[src/rtl/led_pattern_engine.sv]
// LED pattern engine: prescaled step tick driving blink, bounce, binary count
// and PWM breathe patterns, with synchronised mode/enable controls.
module led_pattern_engine #(
   parameter int CLK_HZ   = 100_000_000,
   parameter int TICK_HZ  = 2,
   parameter int N_LEDS   = 4,
   parameter int PWM_BITS = 8,
   parameter int TST_BIT  = 3
) (
   input  logic              CLK,
   input  logic              RST_N,
   input  logic [1:0]        MODE,
   input  logic              ENABLE,
   output logic [N_LEDS-1:0] LED,
   output logic              TICK,
   output logic              TSTA
);

   localparam int PERIOD = CLK_HZ / TICK_HZ;
   localparam int PS_W   = $clog2(PERIOD);
   localparam int POS_W  = $clog2(N_LEDS);

   localparam logic [PS_W-1:0]     PS_LAST  = PS_W'(PERIOD - 1);
   localparam logic [POS_W-1:0]    POS_LAST = POS_W'(N_LEDS - 1);
   localparam logic [PWM_BITS-1:0] DUTY_MAX = '1;

   typedef enum logic [1:0] {
      MODE_BLINK   = 2'b00,
      MODE_BOUNCE  = 2'b01,
      MODE_COUNT   = 2'b10,
      MODE_BREATHE = 2'b11
   } mode_e;

   function automatic logic [N_LEDS-1:0] blink_init();
      logic [N_LEDS-1:0] r;
      for (int i = 0; i < N_LEDS; i++) r[i] = (i % 2 == 0);
      return r;
   endfunction

   localparam logic [N_LEDS-1:0] BLINK_INIT = blink_init();

   logic [PS_W-1:0]     ps_q, ps_d;
   logic                tick_q, tick_d;
   mode_e               mode_s1_q, mode_s2_q;
   logic                en_s1_q, en_s2_q;
   mode_e               mode_q, mode_d;
   logic [N_LEDS-1:0]   led_q, led_d;
   logic [POS_W-1:0]    pos_q, pos_d;
   logic                dir_up_q, dir_up_d;
   logic [PWM_BITS-1:0] duty_q, duty_d;
   logic                duty_up_q, duty_up_d;
   logic [PWM_BITS-1:0] pwm_q, pwm_d;

   // NOTE: every variable gets a default at the top of the block so no path
   // through the case/if tree can leave it unassigned and infer a latch.
   always_comb begin
      ps_d      = (ps_q == PS_LAST) ? '0 : ps_q + PS_W'(1);
      tick_d    = (ps_q == PS_LAST);
      pwm_d     = pwm_q + PWM_BITS'(1);
      mode_d    = mode_q;
      led_d     = led_q;
      pos_d     = pos_q;
      dir_up_d  = dir_up_q;
      duty_d    = duty_q;
      duty_up_d = duty_up_q;

      // Breathe refreshes the LEDs every cycle from the PWM comparison.
      if (mode_q == MODE_BREATHE) led_d = {N_LEDS{pwm_q < duty_q}};

      if (tick_q) begin
         if (mode_s2_q != mode_q) begin
            mode_d    = mode_s2_q;
            pos_d     = '0;
            dir_up_d  = 1'b1;
            duty_d    = '0;
            duty_up_d = 1'b1;
            case (mode_s2_q)
               MODE_BLINK:  led_d = BLINK_INIT;
               MODE_BOUNCE: led_d = N_LEDS'(1);
               default:     led_d = '0;
            endcase
         end else if (en_s2_q) begin
            case (mode_q)
               MODE_BLINK: led_d = ~led_q;
               MODE_BOUNCE: begin
                  if (pos_q == (dir_up_q ? POS_LAST : '0)) dir_up_d = !dir_up_q;
                  pos_d = dir_up_d ? pos_q + POS_W'(1) : pos_q - POS_W'(1);
                  led_d = N_LEDS'(1) << pos_d;
               end
               MODE_COUNT: led_d = led_q + N_LEDS'(1);
               default: begin
                  if (duty_q == (duty_up_q ? DUTY_MAX : '0)) duty_up_d = !duty_up_q;
                  duty_d = duty_up_d ? duty_q + PWM_BITS'(1) : duty_q - PWM_BITS'(1);
               end
            endcase
         end
      end
   end

   // NOTE: state registers use non-blocking assignments so every flop samples
   // the pre-edge values regardless of statement order.
   always_ff @(posedge CLK or negedge RST_N) begin
      if (!RST_N) begin
         ps_q      <= '0;
         tick_q    <= 1'b0;
         mode_s1_q <= MODE_BLINK;
         mode_s2_q <= MODE_BLINK;
         en_s1_q   <= 1'b0;
         en_s2_q   <= 1'b0;
         mode_q    <= MODE_BLINK;
         led_q     <= BLINK_INIT;
         pos_q     <= '0;
         dir_up_q  <= 1'b1;
         duty_q    <= '0;
         duty_up_q <= 1'b1;
         pwm_q     <= '0;
      end else begin
         ps_q      <= ps_d;
         tick_q    <= tick_d;
         mode_s1_q <= mode_e'(MODE);
         mode_s2_q <= mode_s1_q;
         en_s1_q   <= ENABLE;
         en_s2_q   <= en_s1_q;
         mode_q    <= mode_d;
         led_q     <= led_d;
         pos_q     <= pos_d;
         dir_up_q  <= dir_up_d;
         duty_q    <= duty_d;
         duty_up_q <= duty_up_d;
         pwm_q     <= pwm_d;
      end
   end

   assign LED  = led_q;
   assign TICK = tick_q;
   assign TSTA = ps_q[TST_BIT];

endmodule

[config.mk]
export PLATFORM = ihp-sg13g2
export DESIGN_NAME = led_pattern_engine
export DESIGN_NICKNAME = d
export VERILOG_FILES = /design/src/rtl/led_pattern_engine.sv
export SDC_FILE = /design/constraint.sdc
export NUM_CORES = 1
export LEC_CHECK = 0
export ABC_CLOCK_PERIOD_IN_PS = 4400
export BUFFER_PORTS_ARGS = -buffer_cell sg13g2_buf_2
export CAP_MARGIN = 10
export CORE_AREA = 17 17 93 170
export DETAILED_ROUTE_END_ITERATION = 8
export DIE_AREA = 0 0 110 187
export GPL_TIMING_DRIVEN = 0
export HOLD_SLACK_MARGIN = 0.03
export PLACE_DENSITY_LB_ADDON = 0.12
export SLEW_MARGIN = 20
export SYNTH_ARGS = -nofsm -noshare
export SYNTH_HDL_FRONTEND = slang
export SYNTH_SLANG_ARGS = --single-unit
[constraint.sdc]
create_clock -name CLK -period 4.4 [get_ports CLK]
set_clock_uncertainty 0.05 [all_clocks]
set_input_delay 0.44 -clock CLK [delete_from_list [all_inputs] [get_ports CLK]]
set_output_delay 0.44 -clock CLK [all_outputs]
set_load 0.03 [all_outputs]
==> metrics.csv, run 1 <==
stage,metric,value,unit
global_route,grt_pass1_vias,2388,
logic_synthesis,ys_warn_count,1,
timing,drv_fanout,1,
logic_synthesis,synth.area.top_cells,"dfrbpq_1 52%, xnor2_1 5.5%, o21ai_1 4.3%, xor2_1 3.4%, nand3_1 3.3%",
detailed_routing,wl_metal4,413,microns
global_route,grt_pass1_wl,14800,microns
detailed_routing,drtIter0Drc,157,
timing,rsz0062_at_grt,false,
timing,clock.fmax,555,MHz
floorplanning,core_area,11100,sq um
detailed_routing,ant_nets,0,
min_path,min_path_cells,0,
timing,maxSlewHeadroom,82.5,%
floorplanning,dieArea,20600,sq um
clock_tree,cts_tree,built,
worst_setup_path,cp_top_family,simple AND/OR/NAND/NOR gates,
clock_tree,cts_buffers,17,
logic_synthesis,synth-seq-cells,59,
global_route,grt_max_degree,17,
global_route,grt_use_total,6.68,%
floorplanning,num_tap_cells,0,
placed_design,dpl_worst_slack,2.59,ns
clock_tree,cts.sinks,59,
timing,period_share,40.9,%
floorplanning,start_util,49.8,%
worst_setup_path,cp.arrival,1.92,ns
run_status,violations,fanout limit,
logic_synthesis,syn_avg_cell_area,17.0,sq um
run_status,status,finished with violations,
worst_setup_path,r2r_slack,2.60,ns
logic_synthesis,netlist_instances,325,
clock_tree,htree_levels,4,
timing,fin_ws,2.60,ns
worst_setup_path,path_max_fanout,8,
detailed_routing,vias,2422,
timing,holdWs,0.142,ns
min_path,min_path_type,reg -> reg,
floorplanning,die_w,110,microns
placed_design,gp_congestion,0.466,
worst_setup_path,crit_top_cell,nand4_1,
power,power_density,226,nW/um^2
logic_synthesis,syn_nets,330,
worst_setup_path,crit_chain,nand4_1 > nor4_2 > buf_1 > and4_1 > buf_8 > nand4_1 > xor2_1 > nor2_2,
detailed_routing,wirelength,8960,microns
min_path,hold_start,mode_s1_q[0],
final_layout,fin_cells,376,
clock_tree,cts_buffer_depth,2,
floorplanning,die_y,187,microns
worst_setup_path,required,4.51,ns
final_layout,diodes,0,
global_route,grt_antenna_before_repair,0,
detailed_routing,wl_metal3,3180,microns
worst_setup_path,critical_path_depth,8,
final_layout,area_growth,18.2,%
final_layout,drive_above_1_share,7.98,%
clock_tree,post-cts-setup-buffer-count,0,
timing,fin_setup_tns,0,ns
power,power_leakage,328,nW
flow_run,cap_violations,0,
final_layout,layout.nets,378,
logic_synthesis,yosys.area.top_type_share,52.2,%
logic_synthesis,yosysSeqAreaShare,52.2,%
global_route,grt-ovfl-total,0,
logic_synthesis,synth_largest_area_cell,dfrbpq_1,
clock_tree,post_cts_resize_count,0,
worst_setup_path,r2r_cells,8,
worst_setup_path,slowest_delay,0.31,ns
worst_setup_path,crit_start,ps_q[0],
clock_tree,holdBufCountCts,0,
detailed_routing,wl_per_cell,23.8,microns
floorplanning,rows,39,
floorplanning,ios,11,
placed_design,placed_area,5770,sq um
timing,worst_pin_slew,0.439,ns
timing,setup_viol,0,
logic_synthesis,synth_cell_types,29,
clock_tree,clockRootBuffer,buf_8,
timing,period_needed,1.80,ns
detailed_routing,vias_per_cell,6.44,
logic_synthesis,synth_area,5540,sq um
worst_setup_path,critPathKind,reg -> reg,
timing,finalHoldViolCount,0,
placed_design,io_buffers,10,
clock_tree,clock_latency,0.29,ns
logic_synthesis,synth_flop_cell,dfrbpq_1,
detailed_routing,drtPass1Iterations,4,
power,max-vdd-ir-drop,1.94,mV
clock_tree,clk_pin_slew,0.03,ns
placed_design,dp_hpwl,6600,microns
worst_setup_path,crit-reg2reg-launch,ps_q[0],
worst_setup_path,endpoint_kind,flip-flop,
worst_setup_path,worst-path-buf-inv,2,
detailed_routing,wl_metal2,5360,microns
placed_design,placed_cells,354,
worst_setup_path,start_kind,flip-flop,
timing,maxSlewViolCount,0,
detailed_routing,drc,0,
final_layout,stdcell_area,6540,sq um
worst_setup_path,critPathSlowestCell,nand4_1,
## path summary, 6_finish.rpt
check / to
min in group asynchronous: pwm_q[6]
max in group asynchronous: mode_q[0]
setup reg to reg: ps_q[23]
hold / removal: mode_s2_q[0]
setup / recovery: ps_q[23]
hold reg to reg: mode_s2_q[0]
## metal layers
metal / GRT usage (%) / part of all wire, % / up-vias
Metal4: 0 / 4.6 / 0
Metal1: - / - / 1281
Metal5: 0 / 0 / -
Metal2: 20.2 / 60 / 1077
Metal3: 8.28 / 36 / 64
## stage by stage
step | utilization, % | power (mW)
2_1_floorplan | - | 0.729
3_3_place_gp | 50.7 | 0.738
3_5_place_dp | 51.9 | 0.740
4_1_cts | 58.9 | 1.49
5_1_grt | 58.9 | 1.52
6_report | 58.9 | 1.48
## where the power goes
group | switching (mW) | total, mW | internal (mW)
combinational | 0.00905 | 0.0123 | 0.00324
clock | 0.199 | 0.745 | 0.546
sequential | 0.00173 | 0.722 | 0.720
total | 0.209 | 1.48 | 1.27
## final cells by class
type | count | area, sq um
Buffer | 12 | 103
Clock buffer | 17 | 749
Clock inverter | 5 | 27.2
Fill cell | 580 | 4570
Inverter | 23 | 125
Multi-Input combinational cell | 231 | 2420
Sequential cell | 59 | 2890
Timing Repair Buffer | 29 | 229
## cells in the final DEF (no fill, tap or decap), drive strengths merged
| cell type | n |
|---|---|
| a21o | 11 |
| a21oi | 15 |
| a221oi | 2 |
| a22oi | 9 |
| and2 | 12 |
| and3 | 4 |
| and4 | 7 |
| buf | 58 |
| dfrbpq | 59 |
| inv | 28 |
| mux2 | 3 |
| nand2 | 21 |
| nand2b | 11 |
| nand3 | 20 |
| nand3b | 1 |
| nand4 | 13 |
| nor2 | 19 |
| nor2b | 6 |
| nor3 | 7 |
| nor4 | 5 |
| o21ai | 26 |
| or2 | 2 |
| or3 | 2 |
| or4 | 1 |
| xnor2 | 21 |
| xor2 | 13 |
## synth_stat cells, drive strengths merged, types with 11 or more instances
cell type  instances
and2              12
nand3             20
nand2             21
dfrbpq            59
nand4             13
buf               12
nand2b            11
xor2              13
o21ai             26
nor2              19
a21o              11
a21oi             15
xnor2             21
inv               23
## logic make-up (layout without fill, tap and decap cells)
| kind of cell | Yosys count | in the layout | share of synthesized area (%) |
|---|---|---|---|
| xor gates and xnor gates | 34 | 34 | 8.91 |
| DFF | 59 | 59 | 52.2 |
| AOI/OAI and AO/OA | 63 | 63 | 11.5 |
| and+or+nand+nor | 131 | 131 | 22.2 |
| muxes | 3 | 3 | 0.983 |
| buffers and inverters | 35 | 86 | 4.13 |
## sequential cells by signal, indices dropped and copies added, names as in the netlist, 2 cells and up
register	flops
duty_q	8
pos_q	2
mode_s1_q	2
LED	4
pwm_q	8
mode_s2_q	2
ps_q	26
mode_q	2
No activity file was read; power rests on OpenSTA's default activity.
==> run 2: changes to the inputs <==
--- a/config.mk
+++ b/config.mk
@@ -5,7 +5,8 @@
 export SDC_FILE = /design/constraint.sdc
 export NUM_CORES = 1
 export LEC_CHECK = 0
-export ABC_CLOCK_PERIOD_IN_PS = 4400
+export ABC_AREA = 1
+export ABC_CLOCK_PERIOD_IN_PS = 1800
 export BUFFER_PORTS_ARGS = -buffer_cell sg13g2_buf_2
 export CAP_MARGIN = 10
 export CORE_AREA = 17 17 93 170
==> constraint.sdc (replaced) <==
create_clock -name CLK -period 1.8 [get_ports CLK]
set_clock_uncertainty 0.05 [all_clocks]
set_input_delay 0.18 -clock CLK [delete_from_list [all_inputs] [get_ports CLK]]
set_output_delay 0.18 -clock CLK [all_outputs]
set_load 0.03 [all_outputs]
==> metrics.csv, run 2 <==
stage,metric,value,unit
run_status,status,finished with violations,
run_status,violations,"fanout limit, setup timing",
detailed_routing,wl_per_cell,21.3,microns
logic_synthesis,synth-seq-cells,59,
logic_synthesis,syn_nets,371,
final_layout,reg_top3,"ps_q x26, duty_q x8, pwm_q x8",
placed_design,dpl_worst_slack,-0.398,ns
logic_synthesis,synth_flop_cell,dfrbpq_1,
final_layout,final_common_cell,buf_1,
placed_design,io_buffers,10,
final_layout,drive_above_1_share,13.4,%
timing,worst_pin_slew,0.416,ns
clock_tree,cts_buffers,17,
logic_synthesis,synth_area,5500,sq um
timing,maxSlewHeadroom,83.4,%
global_route,grt_antenna_before_repair,0,
worst_setup_path,crit-reg2reg-launch,ps_q[1],
logic_synthesis,synth_cell_types,25,
detailed_routing,vias_per_cell,5.96,
logic_synthesis,yosysSeqAreaShare,52.5,%
floorplanning,ios,11,
worst_setup_path,required,1.92,ns
global_route,grt_use_total,7.22,%
floorplanning,num_tap_cells,0,
worst_setup_path,crit_top_cell,buf_1,
worst_setup_path,cp_top_family,buffers and inverters,
logic_synthesis,synth_common_cells,"59 x dfrbpq_1, 58 x nand2_1, 54 x inv_1, 43 x nor2_1, 37 x o21ai_1",
placed_design,gp_congestion,0.454,
power,power_density,527,nW/um^2
final_layout,diodes,0,
final_layout,layout_common_cells,"67 x buf_1, 56 x inv_1, 53 x dfrbpq_1",
power,max-vdd-ir-drop,8.54,mV
placed_design,dp_hpwl,6780,microns
min_path,min_path_type,reg -> reg,
clock_tree,clockRootBuffer,buf_8,
final_layout,largest_reg_flops,26,
clock_tree,clock_latency,0.29,ns
timing,period_share,104,%
power,power_leakage,298,nW
timing,rsz0062_at_grt,true,
worst_setup_path,endpoint_kind,flip-flop,
clock_tree,cts.sinks,59,
worst_setup_path,cp.arrival,1.99,ns
worst_setup_path,crit_chain,nand2_2 > nor2b_2 > buf_1 > buf_1 > buf_1 > buf_1 > buf_1 > buf_1 > buf_1 > buf_1 > buf_1 > buf_1 > buf_1 > buf_1 > buf_1 > buf_1 > buf_1 > buf_1 > buf_1 > buf_1 > xor2_1,
min_path,hold_start,mode_s1_q[0],
final_layout,area_growth,27.7,%
detailed_routing,ant_nets,0,
worst_setup_path,path_max_fanout,2,
clock_tree,clk_pin_slew,0.03,ns
worst_setup_path,crit_start,ps_q[1],
final_layout,fin_cells,471,
power,p_int,3.17,mW
power,power_frac_seq,47.6,%
clock_tree,cts_tree,built,
global_route,grt_max_degree,17,
power,p_sw_share,14.5,%
final_layout,largest_register,ps_q,
floorplanning,dieArea,20600,sq um
logic_synthesis,syn_avg_cell_area,15.0,sq um
clock_tree,cts_buffer_depth,2,
worst_setup_path,critPathSlowestCell,dfrbpq_2,
timing,fin_ws,-0.0676,ns
timing,holdWs,0.141,ns
global_route,grt_pass1_vias,2626,
timing,maxSlewViolCount,0,
worst_setup_path,worst-path-buf-inv,18,
timing,fin_setup_tns,-0.0676,ns
timing,clock.fmax,535,MHz
floorplanning,die_w,110,microns
detailed_routing,wirelength,10000,microns
worst_setup_path,start_kind,flip-flop,
clock_tree,htree_levels,4,
timing,drv_fanout,1,
power,p_comb_share,0.9,%
global_route,grt-ovfl-total,0,
power,p_clk_share,51.5,%
logic_synthesis,yosys.area.top_type_share,52.5,%
final_layout,nFillCells,583,
logic_synthesis,synth_largest_area_cell,dfrbpq_1,
detailed_routing,drc,0,
global_route,grt_pass1_wl,16200,microns
detailed_routing,drtIter0Drc,153,
placed_design,placed_cells,389,
floorplanning,core_area,11100,sq um
timing,setup_viol,1,
timing,period_needed,1.87,ns
timing,finalHoldViolCount,0,
logic_synthesis,netlist_instances,366,
floorplanning,rows,39,
logic_synthesis,synth_most_common_cell,dfrbpq_1,
worst_setup_path,slowest_delay,0.19,ns
flow_run,cap_violations,0,
floorplanning,die_y,187,microns
power,switching_power,539,uW
final_layout,layout.nets,463,
detailed_routing,vias,2808,
logic_synthesis,synth.area.top_cells,"dfrbpq_1 53%, nand2_1 7.6%, o21ai_1 6.1%, nor2_1 5.7%, inv_1 5.3%",
worst_setup_path,critPathKind,reg -> reg,
power,total_power,3.71,mW
logic_synthesis,ys_warn_count,1,
floorplanning,start_util,49.6,%
detailed_routing,drtPass1Iterations,4,
## run 2: path summary, 6_finish.rpt
| kind | to | slack (ns) | depth (start not counted) |
|---|---|---|---|
| min in group asynchronous | pwm_q[7] | 0.35 | 3 |
| max in group asynchronous | mode_s2_q[0] | 0.74 | 5 |
| max | ps_q[3] | -0.07 | 21 |
| min reg2reg | mode_s2_q[0] | 0.14 | 0 |
| max reg2reg | ps_q[3] | -0.07 | 21 |
| min | mode_s2_q[0] | 0.14 | 0 |
## run 2: timing repair
action / 4_1_cts / 5_1_grt
cloned: 0 / 0
gates resized for setup: 2 / 20
setup buffers: 23 / 30
setup endpoints to repair: 13 / 16
pin swaps: 8 / 13
hold buffers: 3 / 0
endpoints found under the hold margin: 3 / 0
## run 2: cell type report
type	instances	area (sq um)	share of cell area [%]
clock buffers	27	822	11.7
flip-flops and latches	59	2900	41.3
plain buffers	1	7.26	0.103
inverters	54	299	4.26
multi-input cells	252	2370	33.7
repair buffers	73	608	8.65
clock inverters	5	27.2	0.387
## run 2: cell families after synthesis
kind of cell           count (synthesis)  synth area share, %
flip-flops                            59                 52.5
AO/OA/AOI/OAI                         67                 11.4
multiplexers                           1                0.330
XOR/XNOR                              22                 5.80
AND/OR/NAND/NOR                      162                 24.5
buffers and inverters                 55                 5.47
## run 2: per-stage QoR
step,instance area (sq um),utilization [%]
final,7030,63.3
after global routing,7030,63.3
after CTS,6770,60.9
after detailed placement,5690,51.2
after global placement,5600,50.4
after floorplan,5510,-
## run 2: layer usage
layer | routed length [microns] | track usage, % | vias up | share of wire, %
Metal1 | - | - | 1458 | -
Metal2 | 6220 | 21.6 | 1283 | 62
Metal3 | 3470 | 9.14 | 67 | 35
Metal4 | 325 | 0 | 0 | 3.2
Metal5 | 0 | 0 | - | 0
## run 2: power groups by stage
| stage | registers (mW) | clock network [mW] | logic, mW |
|---|---|---|---|
| 3_3_place_gp | 1.78 | 0 | 0.0242 |
| 6_report | 1.76 | 1.91 | 0.0344 |
| 4_1_cts | 1.76 | 1.94 | 0.0349 |
| 5_1_grt | 1.76 | 2.00 | 0.0384 |
| 2_1_floorplan | 1.78 | 0 | 0.00371 |
| 3_5_place_dp | 1.78 | 0 | 0.0310 |
